<file path="src/rtl/log2_arb_pkg.sv">
// Shared types and constants for the log2 core arbiter.
package log2_arb_pkg;

  localparam int unsigned W_IN  = 8;
  localparam int unsigned W_OUT = 11;

  // Result reported for a zero operand; the core is bypassed.
  localparam logic [W_OUT-1:0] ZERO_RESULT = 11'h7FF;

  typedef enum logic [1:0] {
    IDLE = 2'd0,
    LOAD = 2'd1,
    RUN  = 2'd2,
    RESP = 2'd3
  } state_t;

endpackage

</file>
<file path="src/rtl/log2_rr_pick.sv">
// Round-robin picker: first asserted request after last_grant, wrapping to 0.
module log2_rr_pick #(
  parameter int unsigned N_REQ = 4,
  parameter int unsigned IDX_W = 2
) (
  input  logic [N_REQ-1:0] req,
  input  logic [IDX_W-1:0] last_grant,
  output logic [IDX_W-1:0] grant,
  output logic             any
);

  always_comb begin
    grant = '0;
    any   = 1'b0;
    for (int unsigned i = 1; i <= N_REQ; i++) begin
      if (!any && req[IDX_W'((32'(last_grant) + i) % N_REQ)]) begin
        grant = IDX_W'((32'(last_grant) + i) % N_REQ);
        any   = 1'b1;
      end
    end
  end

endmodule

</file>
<file path="src/rtl/log2_arbiter.sv">
// Shares one external log2X core among N_REQ requesters, one operation at a time,
// with round-robin grant, core restart/settle sequencing and per-owner response.
module log2_arbiter
  import log2_arb_pkg::*;
#(
  parameter int unsigned N_REQ = 4,
  parameter int unsigned LAT   = 40
) (
  input  logic                  clk,
  input  logic                  rst,
  input  logic [N_REQ-1:0]      req_valid,
  input  logic [W_IN*N_REQ-1:0] req_a,
  output logic [N_REQ-1:0]      req_ready,
  output logic [N_REQ-1:0]      rsp_valid,
  output logic [W_OUT-1:0]      rsp_o,
  input  logic [N_REQ-1:0]      rsp_ready,
  output logic                  core_rst,
  output logic [W_IN-1:0]       core_a,
  input  logic [W_OUT-1:0]      core_o,
  output logic                  busy
);

  localparam int unsigned IDX_W = (N_REQ > 1) ? $clog2(N_REQ) : 1;
  localparam int unsigned CNT_W = $clog2(LAT);

  state_t           state, state_next;
  logic [IDX_W-1:0] owner, last_grant, pick_grant;
  logic             pick_any, req_hs, rsp_hs;
  logic [CNT_W-1:0] cnt;
  logic [W_IN-1:0]  a_slice [N_REQ];

  for (genvar g = 0; g < N_REQ; g++) begin : g_slice
    assign a_slice[g] = req_a[g*W_IN +: W_IN];
  end

  log2_rr_pick #(
    .N_REQ (N_REQ),
    .IDX_W (IDX_W)
  ) u_pick (
    .req        (req_valid),
    .last_grant (last_grant),
    .grant      (pick_grant),
    .any        (pick_any)
  );

  always_ff @(posedge clk) begin
    if (!rst) state <= IDLE;
    else      state <= state_next;
  end

  // Next state and the combinational request/response handshakes.
  always_comb begin
    state_next = state;
    req_ready  = '0;
    req_hs     = 1'b0;
    rsp_hs     = 1'b0;
    case (state)
      IDLE: begin
        if (rst && pick_any) begin
          req_ready  = N_REQ'(1) << pick_grant;
          req_hs     = req_valid[pick_grant];
          state_next = LOAD;
        end
      end
      LOAD: state_next = (core_a == '0) ? RESP : RUN;
      RUN: begin
        if (cnt == CNT_W'(LAT - 1)) state_next = RESP;
      end
      RESP: begin
        if (rsp_ready[owner]) begin
          rsp_hs     = 1'b1;
          state_next = IDLE;
        end
      end
      default: state_next = IDLE;
    endcase
  end

  // Datapath and registered status outputs.
  always_ff @(posedge clk) begin
    if (!rst) begin
      core_a     <= '0;
      owner      <= '0;
      last_grant <= IDX_W'(N_REQ - 1);
      cnt        <= '0;
      rsp_o      <= '0;
      core_rst   <= 1'b1;
      busy       <= 1'b0;
      rsp_valid  <= '0;
    end else begin
      core_rst  <= (state_next == LOAD);
      busy      <= (state_next != IDLE);
      rsp_valid <= (state_next == RESP) ? (N_REQ'(1) << owner) : '0;
      if (req_hs) begin
        core_a <= a_slice[pick_grant];
        owner  <= pick_grant;
      end
      case (state)
        LOAD: begin
          cnt <= '0;
          if (core_a == '0) rsp_o <= ZERO_RESULT;
        end
        RUN: begin
          cnt <= cnt + CNT_W'(1);
          if (state_next == RESP) rsp_o <= core_o;
        end
        RESP: begin
          if (rsp_hs) last_grant <= owner;
        end
        default: ;
      endcase
    end
  end

  // Grant and response vectors are never more than one-hot.
  always_ff @(posedge clk) begin
    if (rst) begin
      assert ($onehot0(req_ready));
      assert ($onehot0(rsp_valid));
    end
  end

endmodule

</file>
<file path="config.mk">
export PLATFORM = asap7
export DESIGN_NAME = log2_arbiter
export DESIGN_NICKNAME = d
export VERILOG_FILES = /design/src/rtl/log2_arb_pkg.sv /design/src/rtl/log2_rr_pick.sv /design/src/rtl/log2_arbiter.sv
export SDC_FILE = /design/constraint.sdc
export NUM_CORES = 1
export LEC_CHECK = 0
export BUFFER_PORTS_ARGS = -buffer_cell BUFx2_ASAP7_75t_R
export CAP_MARGIN = 15
export CORE_MARGIN = 1
export CORE_UTILIZATION = 45
export CORNER = BC
export CTS_BUF_LIST = BUFx2_ASAP7_75t_R
export DETAILED_ROUTE_END_ITERATION = 16
export GPL_ROUTABILITY_DRIVEN = 0
export PLACE_DENSITY_LB_ADDON = 0.2
export SKIP_LAST_GASP = 1
export SLEW_MARGIN = 20
export SYNTH_ARGS = -nofsm -noshare
export SYNTH_HDL_FRONTEND = slang
export SYNTH_SLANG_ARGS = --single-unit
</file>
<file path="constraint.sdc">
# times in ps, capacitances in fF
create_clock -name clk -period 370 [get_ports clk]
set_input_delay 74 -clock clk [delete_from_list [all_inputs] [get_ports clk]]
set_output_delay 74 -clock clk [all_outputs]
set_load 2 [all_outputs]
</file>
==> results.md, run 1 <==
- Status: complete, no violations
- Num ports: 82
- Setup violators final: 0
- Worst hold slack: between 40 and 50 ps
- Yosys warns: 1
- Commonest cells post-synth: 41 x INVx1, 37 x DFFHQNx1, 27 x AND2x2, 24 x OA211x2, 22 x OR3x1
- Post-layout minimum cycle time: 302 ps
- CTS clk-pin slew, worst paths: 24 ps
- First-pass GRT wire length: 985 um
- Cell internal pwr: 0.323 mW
- 1st-pass router iterations: 3
- Syn_nets: 308
- Top_reg_cell synth: DFFHQNx1
- Worst path bufs/invs: 2
- CP Cell Sequence: BUFx2 -> OR2x2 -> OR3x1 -> NAND2x1 -> NOR2x1 -> AND2x2 -> BUFx2
- Starting density of the core: between 40% and 50%
- Core Area: about 63 um^2
- Max incr delay on CP: ~29 ps
- Die height: around 10 um
- CTS sink cnt: 37
- Final Skew: 3.52 ps
- Final Hold Viols: 0
- Synthesis-to-finish area growth: 23.2%
- Global route overflow: 0
- Top Family by Delay on Critical Path: simple AND/OR/NAND/NOR gates
- Std-Cell Rows: 29
- Share of cells above drive strength 1: 49.4%
- Finished Layout Cells: about 390
- Total CTS buffers: 5
- Post-DP Area: 36.2 um^2
- Worst path slowest cell: NOR2x1
- Via count: 2382
- Clock root cell: BUFx2
- Leakage: ~24 nW
- Placed cell count: 380
- Maximum clock insertion buffer count: 2
- Fin crit share: 81.6%
- Max Clk Rate: 3.31 GHz
- GR Util All Layers: 7.59%
- Setup TNS: 0 ps
- Post-synth top area share: approximately 36%
- Setup Fix Bufs, Post-CTS: 0
- Total die area: 103 um^2
- Drc violations: 0
- Top post-synthesis cells by area: DFFHQNx1 36%, OA211x2 9.4%, AND2x2 7.9%, OR3x1 6.5%, INVx1 6.0%
- Area leader, netlist: DFFHQNx1
- CP max FO: 8
- Wire length per cell: 1.59 um
- Post-route cell area: 36.7 um^2
- Synth cell types: 28
- Unrepaired setup endpoints after global routing: no
- DP Wirelength: 495 um
- Asr flop ratio synth: 0%
- Final ANT Viol Nets: 0
- Comb power frac: 38.6%
- Final core occ: 57.9%
- Clock latency at the later pin of the worst-skew pair: about 38 ps
- Via/cell ratio: 6.14
- Nature of the critical path startpoint: primary input
- Worst path arrival time: 228 ps
- Fin. max-slew vios: 0
- Largest net degree at the start of global routing: 25
- Crit. End Element: primary output
- Rel. slew slack: between 70% and 80%
- Most common cell in the synthesized netlist: INVx1
- WP data required: 296 ps
- Power Density: 13500 nW/um^2
- Peak VDD IR: just over 3 mV
- Sw power: between 0.15 and 0.2 mW
- # diodes: 0
- Worst hold path class: register to register
- Synthesized area per cell: 0.117 um^2
- DIE WIDTH: a little over 10 um
- Sw Share: 34.9%
- Sequential share of power: a little under half
- Slew at the pin closest to its max-slew limit: 72.9 ps
- Clock share of power: 15.0%
- Layout Nets: 382
- Cell mode on critical path: BUFx2
- Synth Instances: roughly 260
- Post-CTS Resized: 0
- # hold bufs at CTS: 0
- Vias in the first global route: approximately 2300
- Yosys reg bits: 37
- Synth Cell Area: 29.8 um^2
- Iteration-0 DRC Markers: 51
- Port bufs: roughly 80
- Setup CP Type: primary input to primary output
- Sequential area share after synthesis: 36.2%
- H-tree lvl count: 2
- Routed WL: 617 um
- TritonCTS clock tree: done
- Max-cap violation count: 0
## logic make-up after synthesis
kind of cell,after synthesis,synth area share [%]
AO/OA/AOI/OAI,60,22.5
XOR/XNOR,1,0.538
buffers and inverters,58,10.9
flip-flops,37,36.2
AND/OR/NAND/NOR,99,29.9
## through the flow
step	power (mW)	setup WS [ps]
floorplan	0.388	99.1
global placement	0.429	70.9
detailed placement	0.430	69.3
CTS	0.500	69.2
global route	0.515	61.1
finish	0.496	68.1
## final cells by class
type,instances,area [um^2]
fillers,383,26.7
multi-input cells,160,15.8
flip-flops and latches,37,10.8
repair buffers,81,5.90
inverters,44,2.00
well taps,58,1.69
clock buffers,6,0.437
clock inverters,2,0.131
## worst min-delay path, cell delays in order, from the launching register on
cell	delay [ps]
DFFHQNx1	42
OR3x1	13
NAND2x1	5
## sequential cells by signal, indices dropped and copies added, names as in the netlist
signal      flops
busy            1
core_a          8
cnt             6
rsp_valid       4
state           2
owner           2
rsp_o          11
core_rst        1
last_grant      2
## power groups by stage
stage / registers (mW) / clock network (mW) / logic, mW
after global routing: 0.232 / 0.0803 / 0.202
after global placement: 0.237 / 0 / 0.192
final: 0.230 / 0.0745 / 0.192
after floorplan: 0.226 / 0 / 0.162
after CTS: 0.230 / 0.0761 / 0.193
after detailed placement: 0.237 / 0 / 0.193
## layer usage
metal / wire length, um / track usage, % / share of wire [%]
M7: 0 / 0 / 0
M6: 0 / 0 / 0
M5: 54 / 4.52 / 8.8
M4: 61 / 3.04 / 9.9
M3: 271 / 13.6 / 44
M2: 229 / 16.3 / 37
## cell usage in the layout (no fill, tap or decap), drive strengths merged, types with 4 or more instances in the layout
| cell | instances |
|---|---|
| AND2 | 27 |
| OR3 | 23 |
| AO21 | 11 |
| BUF | 87 |
| OA21 | 14 |
| INV | 46 |
| OAI21 | 4 |
| NOR2 | 10 |
| OA211 | 24 |
| AND4 | 6 |
| NAND2 | 14 |
| DFFHQN | 37 |
| AND3 | 12 |
## final timing paths
| check | from | end | slack [ps] | depth (start not counted) |
|---|---|---|---|---|
| setup / recovery | req_valid[3] | req_ready[1] | 68 | 7 |
| setup reg to reg | state[0] | rsp_valid[1] | 152 | 5 |
| hold reg to reg | core_a[7] | core_a[7] | 46 | 2 |
| hold / removal | core_a[7] | core_a[7] | 46 | 2 |
(Power assumes the default switching activity.)
==> run 2, diff against run 1 <==
==> constraint.sdc (replaced) <==
# times in ps, capacitances in fF
create_clock -name clk -period 294 [get_ports clk]
set_input_delay 58.8 -clock clk [delete_from_list [all_inputs] [get_ports clk]]
set_output_delay 58.8 -clock clk [all_outputs]
set_load 2 [all_outputs]
==> run 2 against run 1 <==
Against the previous run: clock-buffer cell count shrank 1; worst setup slack lost 52 ps; critical path depth shrank 2; design area grew 0.95%; via count grew 1.0%; worst hold slack lost 11 ps; critical path type is now register to primary output.
==> results.md, run 2 (same netlist as run 1, synthesis figures left out) <==
- Status: complete, no violations
- WP data required: 235 ps
- Rel. slew slack: 81.1%
- Design Power: 0.630 mW
- Port bufs: 81
- Total die area: roughly 100 um^2
- Crit. End Element: primary output
- Via count: approximately 2400
- Final Skew: 3.09 ps
- Slew at the pin closest to its max-slew limit: approximately 61 ps
- Maximum clock insertion buffer count: 2
- Setup ws final: 16.4 ps
- Num ports: 82
- 1st-pass router iterations: 3
- Synthesis-to-finish area growth: 24.3%
- # hold bufs at CTS: 0
- Most common cell after layout, fill and taps aside: BUFx2
- Fin. max-slew vios: 0
- Leakage: roughly 24 nW
- Iteration-0 DRC Markers: 66
- DP Wirelength: 500 um
- Wire length per cell: 1.56 um
- Setup TNS: 0 ps
- Worst hold path class: primary input to register
- CP max FO: 9
- Largest net degree at the start of global routing: 24
- # diodes: 0
- Largest regs: rsp_o x11, core_a x8, cnt x6
- Nature of the critical path startpoint: register
- Setup Fix Bufs, Post-CTS: 0
- Final Hold Viols: 0
- Commonest non-fill, non-tap cells in the layout: 86 x BUFx2, 41 x INVx1, 37 x DFFHQNx1, 27 x AND2x2, 24 x OA211x2
- Post-CTS Resized: 0
- Max-cap violation count: 0
- H-tree lvl count: 2
- Worst path arrival time: about 220 ps
- DIE WIDTH: 10.1 um
- Layout Nets: ~390
- Via/cell ratio: 6.14
- CTS clk-pin slew, worst paths: 26 ps
- TritonCTS clock tree: done
- Max Clk Rate: 3.60 GHz
- Global route overflow: 0
- Worst hold slack: roughly 35 ps
- Drc violations: 0
- Peak VDD IR: 3.86 mV
- Total CTS buffers: 5
- Placed cell count: 384
- CTS sink cnt: 37
- Clock latency at the later pin of the worst-skew pair: ~39 ps
- Biggest register: rsp_o
- Starting density of the core: 47.0%
- Unrepaired setup endpoints after global routing: no
- Power Density: 17000 nW/um^2
- Clock root cell: BUFx2
- Finished Layout Cells: approximately 390
- Setup CP Type: register to primary output
- Vias in the first global route: 2311
- Core Area: roughly 63 um^2
- Setup WS pre-CTS: 20.8 ps
- Post-layout minimum cycle time: between 200 and 300 ps
- Std-Cell Rows: 29
- Setup violators final: 0
- GR Util All Layers: approximately 7.6%
- Share of cells above drive strength 1: between 50% and 60%
- Routed WL: 611 um
- Die height: 10.1 um
- Final ANT Viol Nets: 0
- Number of flip-flops under the largest register name: 11
- First-pass GRT wire length: 989 um
- Fin crit share: 94.4%
[run 2: critical path, stage by stage (launching register included)]
cell,delay [ps]
DFFHQNx1,62
AND3x1,27
NAND2x1,22
NOR2x1,30
AND2x2,22
BUFx2,15
[run 2: worst paths after layout]
check        slack [ps]      endpoint       from  cells past startpoint
max                  16  req_ready[1]   state[1]                      5
min                  35     core_a[5]  req_a[29]                      2
max reg2reg          76  rsp_valid[2]   state[1]                      5
min reg2reg          47     core_a[7]  core_a[7]                      2
[run 2: report_power, final]
group | internal (mW) | leakage, nW | switching [mW] | total [mW]
registers | 0.254 | 5.94 | 0.0306 | 0.284
clock network | 0.0280 | 0.348 | 0.0664 | 0.0944
logic | 0.126 | 18.0 | 0.125 | 0.251
total | 0.408 | 24.2 | 0.222 | 0.630
[run 2: layout make-up]
class / count / area (um^2)
clock inverter: 3 / 0.204
timing repair buffer: 85 / 6.25
fill: 389 / 26.3
inverter: 44 / 2.00
tap: 58 / 1.69
sequential: 37 / 10.8
clock buffer: 5 / 0.365
multi-input combinational: 160 / 15.8
[run 2: stage by stage]
step	area, um^2	util [%]
2_1_floorplan	29.8	-
3_3_place_gp	36.5	57.6
3_5_place_dp	36.5	57.6
4_1_cts	37.1	58.5
5_1_grt	37.1	58.5
6_report	37.1	58.5
[run 2: per-layer routing]
| metal | share of wire, % | wire length, um | vias to the layer above | GRT usage, % |
|---|---|---|---|---|
| M1 | - | - | 1009 | - |
| M2 | 38 | 234 | 1195 | 16.6 |
| M3 | 44 | 268 | 144 | 13.6 |
| M4 | 9.8 | 60 | 58 | 2.92 |
| M5 | 7.9 | 48 | 0 | 4.18 |
| M6 | 0 | 0 | 0 | 0 |
| M7 | 0 | 0 | - | 0 |
==> run 3, diff against run 2 <==
--- a/config.mk
+++ b/config.mk
@@ -5,6 +5,7 @@
 export SDC_FILE = /design/constraint.sdc
 export NUM_CORES = 1
 export LEC_CHECK = 0
+export ABC_AREA = 1
 export BUFFER_PORTS_ARGS = -buffer_cell BUFx2_ASAP7_75t_R
 export CAP_MARGIN = 15
 export CORE_MARGIN = 1
==> run 3 against run 2 <==
Against the previous run: the flow now finishes with violations (setup timing); maximum frequency is 10% lower; sequential power is 9.9% higher; cell count grew 28%; worst setup slack worse by 32 ps; sequential cell count did not move; largest power group is now combinational logic; register-to-register slack worse by 52 ps; global-route usage shrank 0.080 points.
==> results.md, run 3 <==
- Asr flop ratio synth: 0%
- Fin. max-slew vios: 0
- Sw Share: 43.3%
- Iteration-0 DRC Markers: 46
- CP max FO: 6
- TritonCTS clock tree: done
- Unrepaired setup endpoints after global routing: yes
- Critical path depth: 10
- Power Density: just over 20000 nW/um^2
- Worst r2r dst: core_a[5]
- Final Hold Viols: 0
- GR Util All Layers: 7.50%
- HP Start: rst
- RR Startpoint: last_grant[0]
- Area of the multi-input gates: 22.5 um^2
- Worst path bufs/invs: 3
- Num ports: 82
- DP Wirelength: roughly 580 um
- Worst hold path cell count: 2
- M2 WL: roughly 270 um
- Std-Cell Rows: 33
- Final ANT Viol Nets: 0
- Fin crit share: 105%
- Worst path arrival time: between 200 and 300 ps
- Starting density of the core: 45.8%
- Yosys reg bits: 37
- Cell internal pwr: 0.543 mW
- Max incr delay on CP: about 56 ps
- Routed WL: approximately 700 um
- Clock root cell: BUFx2
- Failing checks: setup timing
- Synthesis-to-finish area growth: 28.0%
- M4 wire len: 49 um
- Syn_nets: 385
- Clock latency at the later pin of the worst-skew pair: 39 ps
- Number of flip-flops under the largest register name: 11
- Slew at the pin closest to its max-slew limit: 65.1 ps
- WP data required: between 200 and 250 ps
- Max Clk Rate: 3.23 GHz
- Total CTS buffers: 5
- Post-synth top area share: 29.3%
- Cells on worst reg2reg path: 11
- Sequential share of power: approximately 33%
- Total die area: 122 um^2
- Setup ws final: -15.6 ps
- Register-to-register setup slack: 24 ps
- Most common cell after layout, fill and taps aside: BUFx2
- Post-layout minimum cycle time: between 300 and 400 ps
- Share of cells above drive strength 1: 35.7%
- Synth Instances: 332
- Largest net degree at the start of global routing: 23
- Design Power: 0.958 mW
- Leakage: approximately 30 nW
- Vias in the first global route: 2953
- Wire length per cell: 1.40 um
- Highest Signal Layer: M5
- Rel. slew slack: 79.6%
- Die height: 11.0 um
- 1st-pass router iterations: 3
- Hold EP: cnt[1]
- Clock share of power: roughly a tenth
- Area leader, netlist: DFFHQNx1
- Max-cap violation count: 0
- Sw power: 0.415 mW
- Global route overflow: 0
- # hold bufs at CTS: 0
- Layout Nets: 489
- Largest regs: rsp_o x11, core_a x8, cnt x6
- Most common cell in the synthesized netlist: INVx1
- Sequential area share after synthesis: 29.3%
- Port bufs: 81
- Comb power frac: 57.5%
- Nature of the critical path startpoint: register
- M3 WL: 344 um
- Worst hold slack: 36.7 ps
- Drc violations: 0
- DIE WIDTH: 11.0 um
- Commonest non-fill, non-tap cells in the layout: 83 x BUFx2, 67 x INVx1, 50 x NAND2x1, 36 x DFFHQNx1, 33 x NOR2x1
- Top_reg_cell synth: DFFHQNx1
- Worst path slowest cell: DFFHQNx2
- # diodes: 0
- Cell mode on critical path: NOR2x1
- FF+latch area: 10.8 um^2
- Biggest register: rsp_o
- Fill count: 488
- Status: finished with violations
- Peak VDD IR: 4.54 mV
- Worst hold path class: primary input to register
- Via count: 2834
- Core Area: 80.4 um^2
- Top post-synthesis cells by area: DFFHQNx1 29%, NAND2x1 12%, NOR2x1 8.8%, INVx1 8.1%, AOI21x1 7.9%
- Crit. End Element: primary output
- Final Skew: 2.87 ps
- Setup CP Type: register to primary output
- CTS clk-pin slew, worst paths: between 20 and 30 ps
- Yosys warns: 1
- Setup TNS: -59.7 ps
- CTS sink cnt: 37
- Via/cell ratio: around 5.6
- Commonest cells post-synth: 68 x INVx1, 51 x NAND2x1, 37 x DFFHQNx1, 37 x NOR2x1, 25 x AOI21x1
- CP Cell Sequence: BUFx6f -> NAND2x2 -> OAI21x1 -> NOR2x1 -> BUFx3 -> NAND2x1 -> AND3x4 -> NAND3x1 -> NOR2x1 -> BUFx2
- Synthesized area per cell: 0.111 um^2
- First-pass GRT wire length: 1220 um
- H-tree lvl count: 2
- Top Family by Delay on Critical Path: simple AND/OR/NAND/NOR gates
- Synth cell types: 28
- Maximum clock insertion buffer count: 2
- Synth Cell Area: 36.8 um^2
- Setup violators final: 4
run 3: changes by cell type after synthesis, sizes merged, moves of 14 or more:
cell | previous run | this run
NAND2 | 14 | 52
OA211 | 24 | 2
AOI21 | 2 | 25
NOR2 | 10 | 40
INV | 44 | 69
OR3 | 23 | 2
OAI21 | 4 | 18
AND2 | 27 | 12
run 3: cell type report:
class	instances	area share [%]
tap	66	4.08
inverter	69	6.53
multi-input combinational	218	47.8
clock buffer	5	0.774
timing repair buffer	105	17.5
clock inverter	3	0.433
sequential	37	22.9
run 3: cell families after synthesis:
logic type | after synthesis | synth area share (%)
flip-flops | 37 | 29.3
XOR/XNOR | 1 | 0.436
AND/OR/NAND/NOR | 140 | 36.7
AO/OA/AOI/OAI | 77 | 23.0
buffers and inverters | 77 | 10.6
run 3: worst max-delay path by stage:
stage | startpoint | to | slack, ps
2_1_floorplan | last_grant[0] | req_ready[3] | 2
3_3_place_gp | req_valid[1] | core_a[6] | 16
3_5_place_dp | req_valid[1] | core_a[5] | 13
4_1_cts | last_grant[0] | req_ready[1] | -15
5_1_grt | last_grant[0] | req_ready[1] | -26
6_report | last_grant[0] | req_ready[1] | -16
run 3: per-layer routing:
layer | global-route usage [%] | vias up
M1 | - | 1242
M2 | 15.5 | 1412
M3 | 15.7 | 130
M4 | 2.30 | 50
M5 | 2.97 | 0
M6 | 0 | 0
M7 | 0 | -
run 3: power groups by stage:
stage | Sequential, mW | Clock, mW | Combinational (mW)
2_1_floorplan | 0.318 | 0 | 0.420
3_3_place_gp | 0.320 | 0 | 0.525
3_5_place_dp | 0.320 | 0 | 0.526
4_1_cts | 0.312 | 0.0957 | 0.550
5_1_grt | 0.315 | 0.102 | 0.580
6_report | 0.312 | 0.0957 | 0.550
run 3: what timing repair did:
| action | 4_1_cts | 5_1_grt |
|---|---|---|
| endpoints found under the setup margin | 4 | 4 |
| cloned | 1 | 0 |
| pin swaps | 10 | 2 |
| gates resized for setup | 11 | 4 |
| setup buffers | 9 | 1 |
run 3: metrics by stage:
step	std cells	util (%)	cell area, um^2	worst slack, ps
3_5_place_dp	484	56.0	45.0	12.9
6_report	503	58.6	47.1	-15.6
2_1_floorplan	332	-	36.8	2.20
3_3_place_gp	484	56.0	45.0	15.9
4_1_cts	502	58.4	46.9	-14.6
5_1_grt	503	58.6	47.1	-26.0
